--- src/rtl/id_exe_stage_pkg.sv ---
// id_exe_stage_pkg: forwarding selects, ALU opcodes and control bundle shared by the ID/EXE stage.
package id_exe_stage_pkg;
   typedef enum logic [1:0] {
      FORW_SEL_NONE     = 2'b00,
      FORW_SEL_FROM_EXE = 2'b01,
      FORW_SEL_FROM_MEM = 2'b10
   } fwd_sel_e;
   typedef enum logic [3:0] {
      EXE_CMD_NOP = 4'b0000,
      EXE_CMD_MOV = 4'b0001,
      EXE_CMD_ADD = 4'b0010,
      EXE_CMD_ADC = 4'b0011,
      EXE_CMD_SUB = 4'b0100,
      EXE_CMD_SBC = 4'b0101,
      EXE_CMD_AND = 4'b0110,
      EXE_CMD_ORR = 4'b0111,
      EXE_CMD_EOR = 4'b1000,
      EXE_CMD_MVN = 4'b1001
   } exe_cmd_e;
   typedef struct packed {
      logic wb_en;
      logic mem_r_en;
      logic mem_w_en;
      logic s_update;
      logic branch;
   } ctrl_t;
endpackage

--- src/rtl/fwd_operand_mux.sv ---
// fwd_operand_mux: picks the ALU operand from the register file value or a forwarded producer.
module fwd_operand_mux import id_exe_stage_pkg::*; #(
   parameter int DW = 32
) (
   input  logic [1:0]    sel,
   input  logic [DW-1:0] reg_val,
   input  logic [DW-1:0] mem_alu_res,
   input  logic [DW-1:0] wb_value,
   output logic [DW-1:0] operand
);
   always_comb operand = (sel == FORW_SEL_FROM_EXE) ? mem_alu_res :
                         (sel == FORW_SEL_FROM_MEM) ? wb_value : reg_val;
endmodule

--- src/rtl/id_exe_stage.sv ---
// id_exe_stage: ID/EXE pipeline register with operand forwarding, load-use stall and bubble counter.
module id_exe_stage import id_exe_stage_pkg::*; #(
   parameter int DW    = 32,
   parameter int CNT_W = 16
) (
   input  logic             clk,
   input  logic             rst,
   input  logic             hold,
   input  logic             flush,
   input  logic             id_valid,
   input  logic             id_wb_en,
   input  logic             id_mem_r_en,
   input  logic             id_mem_w_en,
   input  logic             id_s_update,
   input  logic             id_branch,
   input  logic [3:0]       id_exe_cmd,
   input  logic [3:0]       id_dst,
   input  logic [3:0]       id_src1,
   input  logic [3:0]       id_src2,
   input  logic [DW-1:0]    id_val_rn,
   input  logic [DW-1:0]    id_val_rm,
   input  logic [DW-1:0]    id_pc,
   input  logic [11:0]      id_shift_op,
   input  logic             id_imm,
   input  logic [23:0]      id_simm24,
   input  logic [1:0]       id_sel_src1,
   input  logic [1:0]       id_sel_src2,
   input  logic [DW-1:0]    mem_alu_res,
   input  logic [DW-1:0]    wb_value,
   output logic             exe_valid,
   output logic             exe_wb_en,
   output logic             exe_mem_r_en,
   output logic             exe_mem_w_en,
   output logic             exe_s_update,
   output logic             exe_branch,
   output logic [3:0]       exe_exe_cmd,
   output logic [3:0]       exe_dst,
   output logic [3:0]       exe_src1,
   output logic [3:0]       exe_src2,
   output logic [DW-1:0]    exe_val_rn,
   output logic [DW-1:0]    exe_val_rm,
   output logic [DW-1:0]    exe_pc,
   output logic [11:0]      exe_shift_op,
   output logic             exe_imm,
   output logic [23:0]      exe_simm24,
   output logic [1:0]       exe_sel_src1,
   output logic [1:0]       exe_sel_src2,
   output logic [DW-1:0]    exe_op1,
   output logic [DW-1:0]    exe_op2,
   output logic             load_use_stall,
   output logic [CNT_W-1:0] bubble_cnt
);
   logic             valid_q, imm_q, bubble;
   ctrl_t            ctrl_q, ctrl_d;
   logic [3:0]       cmd_q, dst_q, src1_q, src2_q;
   logic [DW-1:0]    rn_q, rm_q, pc_q;
   logic [11:0]      shift_op_q;
   logic [23:0]      simm24_q;
   logic [1:0]       sel1_q, sel2_q;
   logic [CNT_W-1:0] cnt_q, cnt_d;
   // A load in EXE has no result yet, so a dependent ID instruction must wait one cycle.
   assign load_use_stall = valid_q & ctrl_q.mem_r_en & ctrl_q.wb_en
                         & (dst_q == id_src1 | dst_q == id_src2) & id_valid & ~flush;
   assign bubble = flush | (load_use_stall & ~hold);
   assign ctrl_d = id_valid ? ctrl_t'{id_wb_en, id_mem_r_en, id_mem_w_en, id_s_update, id_branch} : '0;
   assign cnt_d  = &cnt_q ? cnt_q : cnt_q + CNT_W'(1);
   always_ff @(posedge clk or negedge rst) begin
      if (!rst) begin
         valid_q    <= 1'b0;
         ctrl_q     <= '0;
         cmd_q      <= '0;
         dst_q      <= '0;
         src1_q     <= '0;
         src2_q     <= '0;
         rn_q       <= '0;
         rm_q       <= '0;
         pc_q       <= '0;
         shift_op_q <= '0;
         imm_q      <= 1'b0;
         simm24_q   <= '0;
         sel1_q     <= '0;
         sel2_q     <= '0;
         cnt_q      <= '0;
      end else if (bubble) begin
         valid_q <= 1'b0;
         ctrl_q  <= '0;
         cnt_q   <= cnt_d;
      end else if (!hold) begin
         valid_q    <= id_valid;
         ctrl_q     <= ctrl_d;
         cmd_q      <= id_exe_cmd;
         dst_q      <= id_dst;
         src1_q     <= id_src1;
         src2_q     <= id_src2;
         rn_q       <= id_val_rn;
         rm_q       <= id_val_rm;
         pc_q       <= id_pc;
         shift_op_q <= id_shift_op;
         imm_q      <= id_imm;
         simm24_q   <= id_simm24;
         sel1_q     <= id_sel_src1;
         sel2_q     <= id_sel_src2;
      end
   end
   assign exe_valid    = valid_q;
   assign exe_wb_en    = ctrl_q.wb_en;
   assign exe_mem_r_en = ctrl_q.mem_r_en;
   assign exe_mem_w_en = ctrl_q.mem_w_en;
   assign exe_s_update = ctrl_q.s_update;
   assign exe_branch   = ctrl_q.branch;
   assign exe_exe_cmd  = cmd_q;
   assign exe_dst      = dst_q;
   assign exe_src1     = src1_q;
   assign exe_src2     = src2_q;
   assign exe_val_rn   = rn_q;
   assign exe_val_rm   = rm_q;
   assign exe_pc       = pc_q;
   assign exe_shift_op = shift_op_q;
   assign exe_imm      = imm_q;
   assign exe_simm24   = simm24_q;
   assign exe_sel_src1 = sel1_q;
   assign exe_sel_src2 = sel2_q;
   assign bubble_cnt   = cnt_q;
   fwd_operand_mux #(.DW(DW)) u_mux1 (
      .sel(sel1_q), .reg_val(rn_q), .mem_alu_res(mem_alu_res), .wb_value(wb_value), .operand(exe_op1)
   );
   fwd_operand_mux #(.DW(DW)) u_mux2 (
      .sel(sel2_q), .reg_val(rm_q), .mem_alu_res(mem_alu_res), .wb_value(wb_value), .operand(exe_op2)
   );
endmodule
--- config.mk ---
export PLATFORM = asap7
export DESIGN_NAME = id_exe_stage
export DESIGN_NICKNAME = d
export VERILOG_FILES = /design/src/rtl/id_exe_stage_pkg.sv /design/src/rtl/fwd_operand_mux.sv /design/src/rtl/id_exe_stage.sv
export SDC_FILE = /design/constraint.sdc
export NUM_CORES = 1
export LEC_CHECK = 0
export BUFFER_PORTS_ARGS = -buffer_cell BUFx2_ASAP7_75t_R
export CORE_MARGIN = 1
export CORE_UTILIZATION = 51
export CORNER = TC
export CTS_BUF_LIST = BUFx4_ASAP7_75t_R BUFx8_ASAP7_75t_R
export DETAILED_ROUTE_END_ITERATION = 10
export PLACE_DENSITY = 0.94
export RECOVER_POWER = 100
export SLEW_MARGIN = 30
export SYNTH_ARGS = -nofsm -noshare
export SYNTH_HDL_FRONTEND = slang
export SYNTH_SLANG_ARGS = --single-unit
--- constraint.sdc ---
# times in ps, capacitances in fF
create_clock -name clk -period 400 [get_ports clk]
set_clock_uncertainty 20 [all_clocks]
set_input_delay 60 -clock clk [delete_from_list [all_inputs] [get_ports clk]]
set_output_delay 60 -clock clk [all_outputs]
set_load 2 [all_outputs]
==> results.sh, run 1 <==
export IMPL_hold_slack_ps=7.70
export IMPL_clock_power_share_pct=22.4
export IMPL_yosys_top_cells_area="DFFASRHQNx1 (47%), NOR2x1 (13%), AO21x1 (12%)"
export IMPL_wl_per_cell_microns=2.52
export IMPL_firstDrtPassIters=6
export IMPL_cts_buffers=17
export IMPL_worstPathArrival_ps=449
export IMPL_outcome="finished with violations"
export IMPL_power_density_nw_per_um2=7960
export IMPL_min_from="id_simm24[15]"
export IMPL_totalWireLength_mm=5.41
export IMPL_intPower_uw=1030
export IMPL_routed_wl_m4_mm=1.05
export IMPL_vias=15200
export IMPL_rr_endpoint="exe_val_rn[13]$_DFFE_PN0P_"
export IMPL_power_frac_comb_pct=42.8
export IMPL_dp_cells=1781
export IMPL_cts_path_max_buffers=2
export IMPL_nNetsFinal=2237
export IMPL_ys_flop_type="DFFASRHQNx1"
export IMPL_slew_headroom_pct=13.8
export IMPL_period_needed_ps=408
export IMPL_clkSinkCount=175
export IMPL_grt_pass1_wl_mm=7.80
export IMPL_ys_types=31
export IMPL_cts_tree="built"
export IMPL_criticalPathCategory="reg2reg"
export IMPL_reg2regPathDepth=7
export IMPL_cp_required_ps=441
export IMPL_clk_latency_ps=83
export IMPL_avgViaCountPerCell=7.07
export IMPL_worstMarginPinSlew_ps=276
export IMPL_rrSetupSlack_ps=-8
export IMPL_crit_fanout=99
export IMPL_num_antenna_cells=0
export IMPL_vdd_drop_max_v=0.00445
export IMPL_route_m3_wl_mm=2.64
export IMPL_p_switching_uw=682
export IMPL_io_buffer_count=466
export IMPL_cap_violations=0
export IMPL_setup_worst_path_end_class="register"
export IMPL_synth_largest_area_cell="DFFASRHQNx1"
export IMPL_die_x_microns=18.7
export IMPL_fin_crit_sh_pct=102
export IMPL_min_to="exe_simm24[15]$_DFFE_PN0P_"
export IMPL_grt_ovfl_total=0
export IMPL_ys_ff_latch=175
export IMPL_startpoint_type="register"
export IMPL_violations="setup timing"
export IMPL_yosysTopAreaCellShare_pct=46.8
export IMPL_layout_drive_gt1_share_pct=46.4
export IMPL_worst_slack_ps=-7.65
export IMPL_slew_viol_final=0
export IMPL_drt_m2_wl_mm=1.40
export IMPL_hp_class="in2reg"
export IMPL_clk_pin_slew_ps=23
export IMPL_finalSetupTns_ps=-51.5
export IMPL_seqPwrFrac_pct=34.8
export IMPL_pin_count=467
export IMPL_design_core_area_sq_um=274
export IMPL_whs_path_depth=4
export IMPL_placed_area_sq_um=185
export IMPL_start_util_pct=51.7
export IMPL_initialDrtViolationCount=502
export IMPL_stdcell_count=2144
export IMPL_syn_cell_area_sq_um=142
export IMPL_track_usage_pct=18.0
export IMPL_netSwitchingFraction_pct=39.9
export IMPL_gp_congestion=0.605
export IMPL_fin_util_pct=78.4
export IMPL_async_flop_share_pct=100
export IMPL_cts_root_buf="BUFx4"
export IMPL_synth_cells=1061
export IMPL_htree_levels=4
export IMPL_final_area_sq_um=215
export IMPL_area_delta_synth_final_pct=51.5
export IMPL_ys_seq_area_share_pct=46.8
export IMPL_hold_viol=0
export IMPL_drc_errors=0
export IMPL_grt_max_degree=100
export IMPL_leakagePower_uw=0.147
export IMPL_max_freq_mhz=2450
export IMPL_die_area_sq_um=349
export IMPL_rsz0062_at_grt="true"
export IMPL_drtAntennaViolNets=0
export IMPL_grt_pass1_vias=14000
export IMPL_synth_warnings=1
export IMPL_hpwl_mm=3.27
export IMPL_finalSetupViolations=16
export IMPL_synth_area_per_cell_sq_um=0.134
export IMPL_reg2reg_from="exe_dst[0]$_DFFE_PN0P_"
export IMPL_die_y_microns=18.7
export IMPL_rows=61
worst max-delay path, stage by stage, from the launching register on:
cell         delay (ps)
DFFASRHQNx1          85
XOR2x2               46
AND4x1               33
OA21x2               32
NOR3x1               29
BUFx24               40
NOR2x1               26
AO21x1               23
worst max-delay path by stage:
| stage | endpoint | start |
|---|---|---|
| 2_1_floorplan | bubble_cnt[1]$_DFFE_PN0P_ | bubble_cnt[0]$_DFFE_PN0P_ |
| 3_3_place_gp | bubble_cnt[14]$_DFFE_PN0P_ | bubble_cnt[2]$_DFFE_PN0P_ |
| 3_5_place_dp | bubble_cnt[14]$_DFFE_PN0P_ | bubble_cnt[2]$_DFFE_PN0P_ |
| 4_1_cts | exe_op1[16] | exe_sel_src1[1]$_DFFE_PN0P_ |
| 5_1_grt | exe_op1[16] | exe_sel_src1[1]$_DFFE_PN0P_ |
| 6_report | exe_val_rn[13]$_DFFE_PN0P_ | exe_dst[0]$_DFFE_PN0P_ |
Yosys cell counts (all sizes together) (2+ instances only):
master / n
AO221: 18
INV: 177
OR4: 9
OR5: 5
AO21: 199
AND4: 2
NOR2: 216
OA21: 2
OA211: 46
AO32: 6
OR3: 10
XOR2: 8
AND2: 5
XNOR2: 14
AOI21: 46
NAND2: 47
DFFASRHQN: 175
BUF: 71
timing repair:
item | in CTS | in global routing
hold buffers | 324 | 0
setup endpoints to repair | 38 | 42
endpoints found under the hold margin | 222 | 0
cloned | 0 | 4
setup buffers | 2 | 2
gates resized for setup | 8 | 9
cell families (layout without fill, tap and decap cells):
logic type,Yosys count,in the layout,synth area share [%]
AOI/OAI and AO/OA,318,318,22.4
xor gates and xnor gates,22,22,2.59
buffers and inverters,248,1033,9.32
DFF,175,175,46.8
other,1,175,0.0309
and+or+nand+nor,297,299,18.8
power groups by stage:
| stage | Sequential, uW | Combinational [uW] | Clock (uW) |
|---|---|---|---|
| floorplan | 584 | 413 | 0 |
| global placement | 594 | 632 | 0 |
| detailed placement | 596 | 642 | 0 |
| CTS | 587 | 700 | 374 |
| global route | 597 | 753 | 393 |
| finish | 595 | 731 | 382 |
metal layers:
layer | track usage, % | share of wire [%]
M7 | 0 | 0
M5 | 6.50 | 5.7
M4 | 8.82 | 19
M6 | 0 | 0
M3 | 37.6 | 49
M2 | 35.8 | 26
stage by stage:
step	setup WS [ps]	total power, uW
final	-7.65	1710
after global routing	-2.06	1740
after CTS	2.23	1660
after detailed placement	11.9	1240
after global placement	17.3	1230
after floorplan	17.2	997
cells in the final DEF (no fill, tap or decap), types with 2 or more instances in the layout:
master	count
BUFx2	797
NOR2x1	216
AO21x1	199
INVx1	175
DFFASRHQNx1	175
TIEHIx1	175
NAND2x1	47
OA211x2	46
AOI21x1	46
AO221x1	18
BUFx8	17
BUFx6f	11
XNOR2x1	10
BUFx3	10
XOR2x2	8
OR3x2	7
AO32x1	6
OR4x2	5
OR4x1	4
OR5x1	4
XNOR2x2	4
INVx5	4
INVx2	3
AND2x2	3
OR3x1	3
INVx4	3
AND2x4	2
OR2x6	2
AND4x1	2
OA21x2	2
BUFx4	2
CKINVDCx6p67	2
BUFx5	2
BUFx4f	2
cell type report:
cell class | instances | area [sq um]
clock buffers | 18 | 3.08
repair buffers | 825 | 61.8
clock inverters | 13 | 1.94
fillers | 961 | 59.2
inverters | 177 | 7.77
well taps | 122 | 3.56
tie cells | 175 | 7.65
flip-flops and latches | 175 | 66.3
multi-input cells | 639 | 62.6
state kept, by name (all words and copies together), names as in the netlist, 12 cells and up:
name	count
exe_val_rm	32
bubble_cnt	16
exe_shift_op	12
exe_simm24	24
exe_pc	32
exe_val_rn	32
Power figures use the tool's default switching activity.
==> run 2, diff against run 1 <==
Settings changed: CORE_UTILIZATION 51 to 39, PLACE_DENSITY 0.94 to 0.77.
==> run 2 against run 1 <==
Against the previous run:
- the run now ends clean
- total power down 0.17%
- critical path depth up 1
- via count down 8.3%
- register-to-register slack better by 12 ps
- non-clock buffer count up 11
- sequential share of layout area down 0.28 points
- cell area up 0.90%
- critical path type unchanged
- critical endpoint is now exe_val_rm[19]$_DFFE_PN0P_
==> results.sh, run 2 (synthesis results as in run 1) <==
export IMPL_routed_wl_m4_microns=751
export IMPL_clkSinkCount=175
export IMPL_vdd_drop_max_v=0.00309
export IMPL_grt_ovfl_total=0
export IMPL_power_density_nw_per_um2=7870
export IMPL_num_fill_cells=1652
export IMPL_wl_per_cell_microns=2.08
export IMPL_avgViaCountPerCell=6.40
export IMPL_fin_crit_sh_pct=99.0
export IMPL_cts_tree="built"
export IMPL_route_m3_wl_mm=2.18
export IMPL_die_area_sq_um=444
export IMPL_power_frac_comb_pct=41.7
export IMPL_die_y_microns=21.1
export IMPL_grt_pass1_vias=13200
export IMPL_cts_path_max_buffers=2
export IMPL_area_delta_synth_final_pct=52.8
export IMPL_placed_area_sq_um=186
export IMPL_initialDrtViolationCount=280
export IMPL_slew_headroom_pct=18.7
export IMPL_start_util_pct=39.5
export IMPL_totalWireLength_mm=4.53
export IMPL_crit_cells=8
export IMPL_path_delay_family="simple AND/OR/NAND/NOR gates"
export IMPL_p_switching_uw=670
export IMPL_clk_pin_slew_ps=22
export IMPL_cap_violations=0
export IMPL_grt_pass1_wl_mm=6.78
export IMPL_highest_layer="M5"
export IMPL_drt_m2_wl_mm=1.39
export IMPL_worstMarginPinSlew_ps=260
export IMPL_slowest_stage="DFFASRHQNx1"
export IMPL_final_area_sq_um=217
export IMPL_drtAntennaViolNets=0
export IMPL_setup_worst_path_end_class="register"
export IMPL_layout_commonest_cell="BUFx2"
export IMPL_io_buffer_count=466
export IMPL_netSwitchingFraction_pct=39.3
export IMPL_startpoint_type="register"
export IMPL_rsz0062_at_grt="true"
export IMPL_num_antenna_cells=0
export IMPL_regArea_sq_um=66.3
export IMPL_whs_path_depth=3
export IMPL_cts_buffers=17
export IMPL_critPathMaxStageDelay_ps=78
export IMPL_power_total_uw=1710
export IMPL_path_cells="XOR2x2 > AND4x1 > OA21x2 > NOR3x1 > BUFx6f > BUFx3 > NOR2x1 > AO21x1"
export IMPL_multiInputGateArea_sq_um=62.4
export IMPL_drc_errors=0
export IMPL_hp_class="in2reg"
export IMPL_die_x_microns=21.1
export IMPL_outcome="completed"
export IMPL_max_freq_mhz=2520
export IMPL_finalSetupViolations=0
export IMPL_criticalPathCategory="reg2reg"
export IMPL_layout_drive_gt1_share_pct=46.7
export IMPL_worst_path_buf_inv=2
export IMPL_grt_max_degree=55
export IMPL_worstPathArrival_ps=438
export IMPL_htree_levels=4
export IMPL_track_usage_pct=12.1
export IMPL_cp_required_ps=442
export IMPL_finalSetupTns_ps=0
export IMPL_intPower_uw=1040
export IMPL_firstDrtPassIters=4
export IMPL_worst_slack_ps=3.87
export IMPL_gp_congestion=0.607
export IMPL_seqPwrFrac_pct=34.4
export IMPL_final_cell_mix="BUFx2 (808), NOR2x1 (215), AO21x1 (199)"
export IMPL_pin_count=467
export IMPL_rows=70
export IMPL_place_ws_ps=8.27
export IMPL_clock_power_share_pct=23.9
export IMPL_reg2regPathDepth=8
export IMPL_fin_util_pct=60.3
export IMPL_period_needed_ps=396
export IMPL_design_core_area_sq_um=359
export IMPL_clk_latency_ps=84
export IMPL_vias=13900
export IMPL_leakagePower_uw=0.146
export IMPL_crit_fanout=39
export IMPL_nNetsFinal=2247
export IMPL_hold_viol=0
export IMPL_slew_viol_final=0
export IMPL_cts_root_buf="BUFx4"
export IMPL_hpwl_mm=3.26
==> run 2: metal layers <==
layer,vias to the layer above,global-route usage (%)
M6,0,0
M2,7263,25.4
M5,0,3.20
M1,5142,-
M3,1275,25.0
M7,-,0
M4,222,5.62
==> run 2: timing repair <==
item	in CTS	in global routing
setup buffers	1	6
gates resized for setup	8	5
gates cloned	1	0
pin swaps	1	1
endpoints found under the setup margin	64	33
hold endpoints to repair	211	0
hold buffers	324	0
==> run 2: worst reg2reg max path, stage by stage (launching register included) <==
cell	delay [ps]
DFFASRHQNx1	78
XOR2x2	42
AND4x1	35
OA21x2	31
NOR3x1	22
BUFx6f	28
BUFx3	55
NOR2x1	45
AO21x1	20
==> run 2: final timing paths <==
check | from | to | slack, ps
max | exe_dst[0]$_DFFE_PN0P_ | exe_val_rm[19]$_DFFE_PN0P_ | 4
min | hold | exe_valid$_DFFE_PN0P_ | 7
max reg2reg | exe_dst[0]$_DFFE_PN0P_ | exe_val_rm[19]$_DFFE_PN0P_ | 4
min reg2reg | bubble_cnt[15]$_DFFE_PN0P_ | bubble_cnt[15]$_DFFE_PN0P_ | 40
max in group asynchronous | rst | exe_simm24[6]$_DFFE_PN0P_ | 227
min in group asynchronous | rst | exe_val_rn[7]$_DFFE_PN0P_ | 41
==> run 2: area by class of cell <==
class / instances / share of cell area, %
flip-flops and latches: 175 / 30.6
multi-input cells: 638 / 28.8
repair buffers: 836 / 28.6
inverters: 177 / 3.58
tie cells: 175 / 3.53
well taps: 140 / 1.88
clock inverters: 14 / 1.54
clock buffers: 18 / 1.42
==> run 2: through the flow <==
stage / std cells / hold WS [ps]
floorplan: 1235 / 18.8
finish: 2173 / 6.98
CTS: 2167 / 2.76
global placement: 1809 / 39.4
global route: 2173 / 2.39
detailed placement: 1809 / 39.6
==> run 2: power by group through the flow <==
stage	clock network, uW	registers, uW	logic [uW]
6_report	407	587	711
5_1_grt	425	593	742
4_1_cts	410	585	706
3_5_place_dp	0	597	646
3_3_place_gp	0	596	639
2_1_floorplan	0	584	413
==> run 3, diff against run 2 <==
==> constraint.sdc (replaced) <==
# times in ps, capacitances in fF
create_clock -name clk -period 400 [get_ports clk]
set_clock_uncertainty 20 [all_clocks]
set_input_delay 40 -clock clk [delete_from_list [all_inputs] [get_ports clk]]
set_output_delay 40 -clock clk [all_outputs]
set_load 2 [all_outputs]
==> run 3 against run 2 <==
Against the previous run:
- clock power is essentially flat
- final cell count grew 7.0%
- critical endpoint is now exe_op1[14]
- register-to-register slack is essentially flat
- global-route usage grew 0.37 points
- worst setup slack lost 3.3 ps
- total power grew 4.5%
- critical path depth shrank 2
- largest power group unchanged
- highest routed layer unchanged
- critical path type is now reg2out
- maximum frequency shrank 0.84%
- wire length grew 8.1%
- sequential cell count is the same
==> results.sh, run 3 (synthesis results as in run 1) <==
export IMPL_outcome="completed"
export IMPL_rows=70
export IMPL_slew_viol_final=0
export IMPL_worstPathArrival_ps=339
export IMPL_finalSetupViolations=0
export IMPL_final_area_sq_um=229
export IMPL_fin_crit_sh_pct=99.9
export IMPL_cts_tree="built"
export IMPL_cts_path_max_buffers=2
export IMPL_clock_power_share_pct=22.7
export IMPL_grt_pass1_vias=13400
export IMPL_cts_root_buf="BUFx4"
export IMPL_num_antenna_cells=0
export IMPL_worstMarginPinSlew_ps=293
export IMPL_drt_m2_wl_mm=1.45
export IMPL_nNetsFinal=2400
export IMPL_path_cells="INVx1 > AND2x4 > OR2x6 > NOR2x1 > AO221x1 > BUFx2"
export IMPL_vias=14800
export IMPL_power_frac_comb_pct=44.3
export IMPL_layout_commonest_cell="BUFx2"
export IMPL_grt_ovfl_total=0
export IMPL_clk_pin_slew_ps=22
export IMPL_period_needed_ps=399
export IMPL_clkSinkCount=175
export IMPL_rsz0062_at_grt="true"
export IMPL_leakagePower_uw=0.160
export IMPL_die_y_microns=21.1
export IMPL_totalWireLength_mm=4.90
export IMPL_die_area_sq_um=444
export IMPL_setup_worst_path_end_class="output pin"
export IMPL_layout_drive_gt1_share_pct=50.9
export IMPL_p_switching_uw=700
export IMPL_initialDrtViolationCount=314
export IMPL_final_cell_mix="BUFx2 (962), NOR2x1 (215), AO21x1 (199)"
export IMPL_drtAntennaViolNets=0
export IMPL_seqPwrFrac_pct=33.0
export IMPL_grt_pass1_wl_mm=6.98
export IMPL_vdd_drop_max_v=0.00283
export IMPL_cp_required_ps=340
export IMPL_netSwitchingFraction_pct=39.3
export IMPL_clk_latency_ps=83
export IMPL_intPower_uw=1080
export IMPL_pin_count=467
export IMPL_slew_headroom_pct=8.57
export IMPL_wl_per_cell_microns=2.11
export IMPL_criticalPathCategory="reg2out"
export IMPL_route_m3_wl_mm=2.41
export IMPL_drc_errors=0
export IMPL_htree_levels=4
export IMPL_grt_max_degree=131
export IMPL_area_delta_synth_final_pct=61.7
export IMPL_io_buffer_count=466
export IMPL_start_util_pct=39.5
export IMPL_die_x_microns=21.1
export IMPL_hp_class="in2reg"
export IMPL_hold_viol=0
export IMPL_cts_buffers=17
export IMPL_startpoint_type="register"
export IMPL_design_core_area_sq_um=359
export IMPL_track_usage_pct=12.5
export IMPL_power_density_nw_per_um2=7780
export IMPL_cap_violations=0
export IMPL_slowest_stage="DFFASRHQNx1"
export IMPL_avgViaCountPerCell=6.37
export IMPL_critPathMaxStageDelay_ps=69
export IMPL_routed_wl_m4_microns=815
export IMPL_crit_fanout=20
export IMPL_hpwl_mm=3.22
export IMPL_max_freq_mhz=2500
export IMPL_gp_congestion=0.608
export IMPL_stdcell_count=2325
export IMPL_placed_area_sq_um=185
export IMPL_firstDrtPassIters=4
export IMPL_dp_cells=1797
## run 3: cell types whose count changed in the layout (fill, tap and decap cells not counted), moves of 2 or more
cell and delta:
AND2x2 -2, AND2x4 +2, BUFx16f +2, BUFx2 +154, BUFx24 +2, BUFx3 -4
BUFx4f +3, BUFx6f -6, CKINVDCx5p33 -2, INVx5 +2, NAND2x1 -11, NAND2x2 +11
## run 3: path summary, 6_finish.rpt
kind / startpoint / to / slack (ps) / cells past startpoint
max reg2reg: exe_dst[3]$_DFFE_PN0P_ / exe_val_rm[3]$_DFFE_PN0P_ / 5 / 9
max in group asynchronous: rst / exe_src1[1]$_DFFE_PN0P_ / 231 / 5
max: exe_sel_src1[0]$_DFFE_PN0P_ / exe_op1[14] / 0.5 / 6
min: id_val_rn[20] / exe_val_rn[20]$_DFFE_PN0P_ / 6 / 5
min reg2reg: bubble_cnt[15]$_DFFE_PN0P_ / bubble_cnt[15]$_DFFE_PN0P_ / 41 / 1
min in group asynchronous: rst / exe_val_rm[19]$_DFFE_PN0P_ / 38 / 5
## run 3: metrics by stage
stage | TNS, ps | utilization [%] | setup slack (ps) | power (uW) | hold WS, ps
3_3_place_gp | 0 | 51.5 | 17.2 | 1230 | 34.5
6_report | 0 | 63.8 | 0.521 | 1780 | 5.94
4_1_cts | 0 | 60.8 | 0.179 | 1730 | -45.0
5_1_grt | -187 | 63.8 | -9.71 | 1840 | 0.560
2_1_floorplan | 0 | - | 17.2 | 997 | -1.16
3_5_place_dp | 0 | 51.5 | 9.77 | 1240 | 36.1
## run 3: metal layers
metal  track usage [%]  up-vias  part of all wire, %
M3                26.1     1413                   49
M6                   0        0                    0
M2                25.1     7699                   30
M5                3.35        0                  4.4
M7                   0        -                    0
M4                6.47      242                   17
M1                   -     5445                    -
## run 3: area by class of cell
type | instances | area [sq um]
well taps | 140 | 4.08
inverters | 177 | 7.74
clock inverters | 14 | 3.16
fillers | 1594 | 130
repair buffers | 989 | 74.1
multi-input cells | 638 | 63.2
tie cells | 175 | 7.65
clock buffers | 17 | 2.90
flip-flops and latches | 175 | 66.3
## run 3: power groups by stage
| stage | clock network [uW] | registers, uW | logic, uW |
|---|---|---|---|
| after floorplan | 0 | 584 | 413 |
| after global placement | 0 | 595 | 633 |
| after CTS | 407 | 586 | 732 |
| after detailed placement | 0 | 597 | 640 |
| after global routing | 422 | 593 | 821 |
| final | 404 | 589 | 789 |
## run 3: worst max-delay path: cells and delay by family, from the launching register on
kind                   cells  cell delay [ps]
AND/OR/NAND/NOR            3               92
buffers and inverters      2               56
AO/OA/AOI/OAI              1               36
flip-flops                 1               69
## run 3: what timing repair did
action / in CTS / in global routing
cloned: 1 / 3
resized for setup: 5 / 18
pin swaps: 0 / 9
hold buffers: 367 / 118
setup buffers: 0 / 7
setup endpoints to repair: 19 / 58
endpoints found under the hold margin: 197 / 39
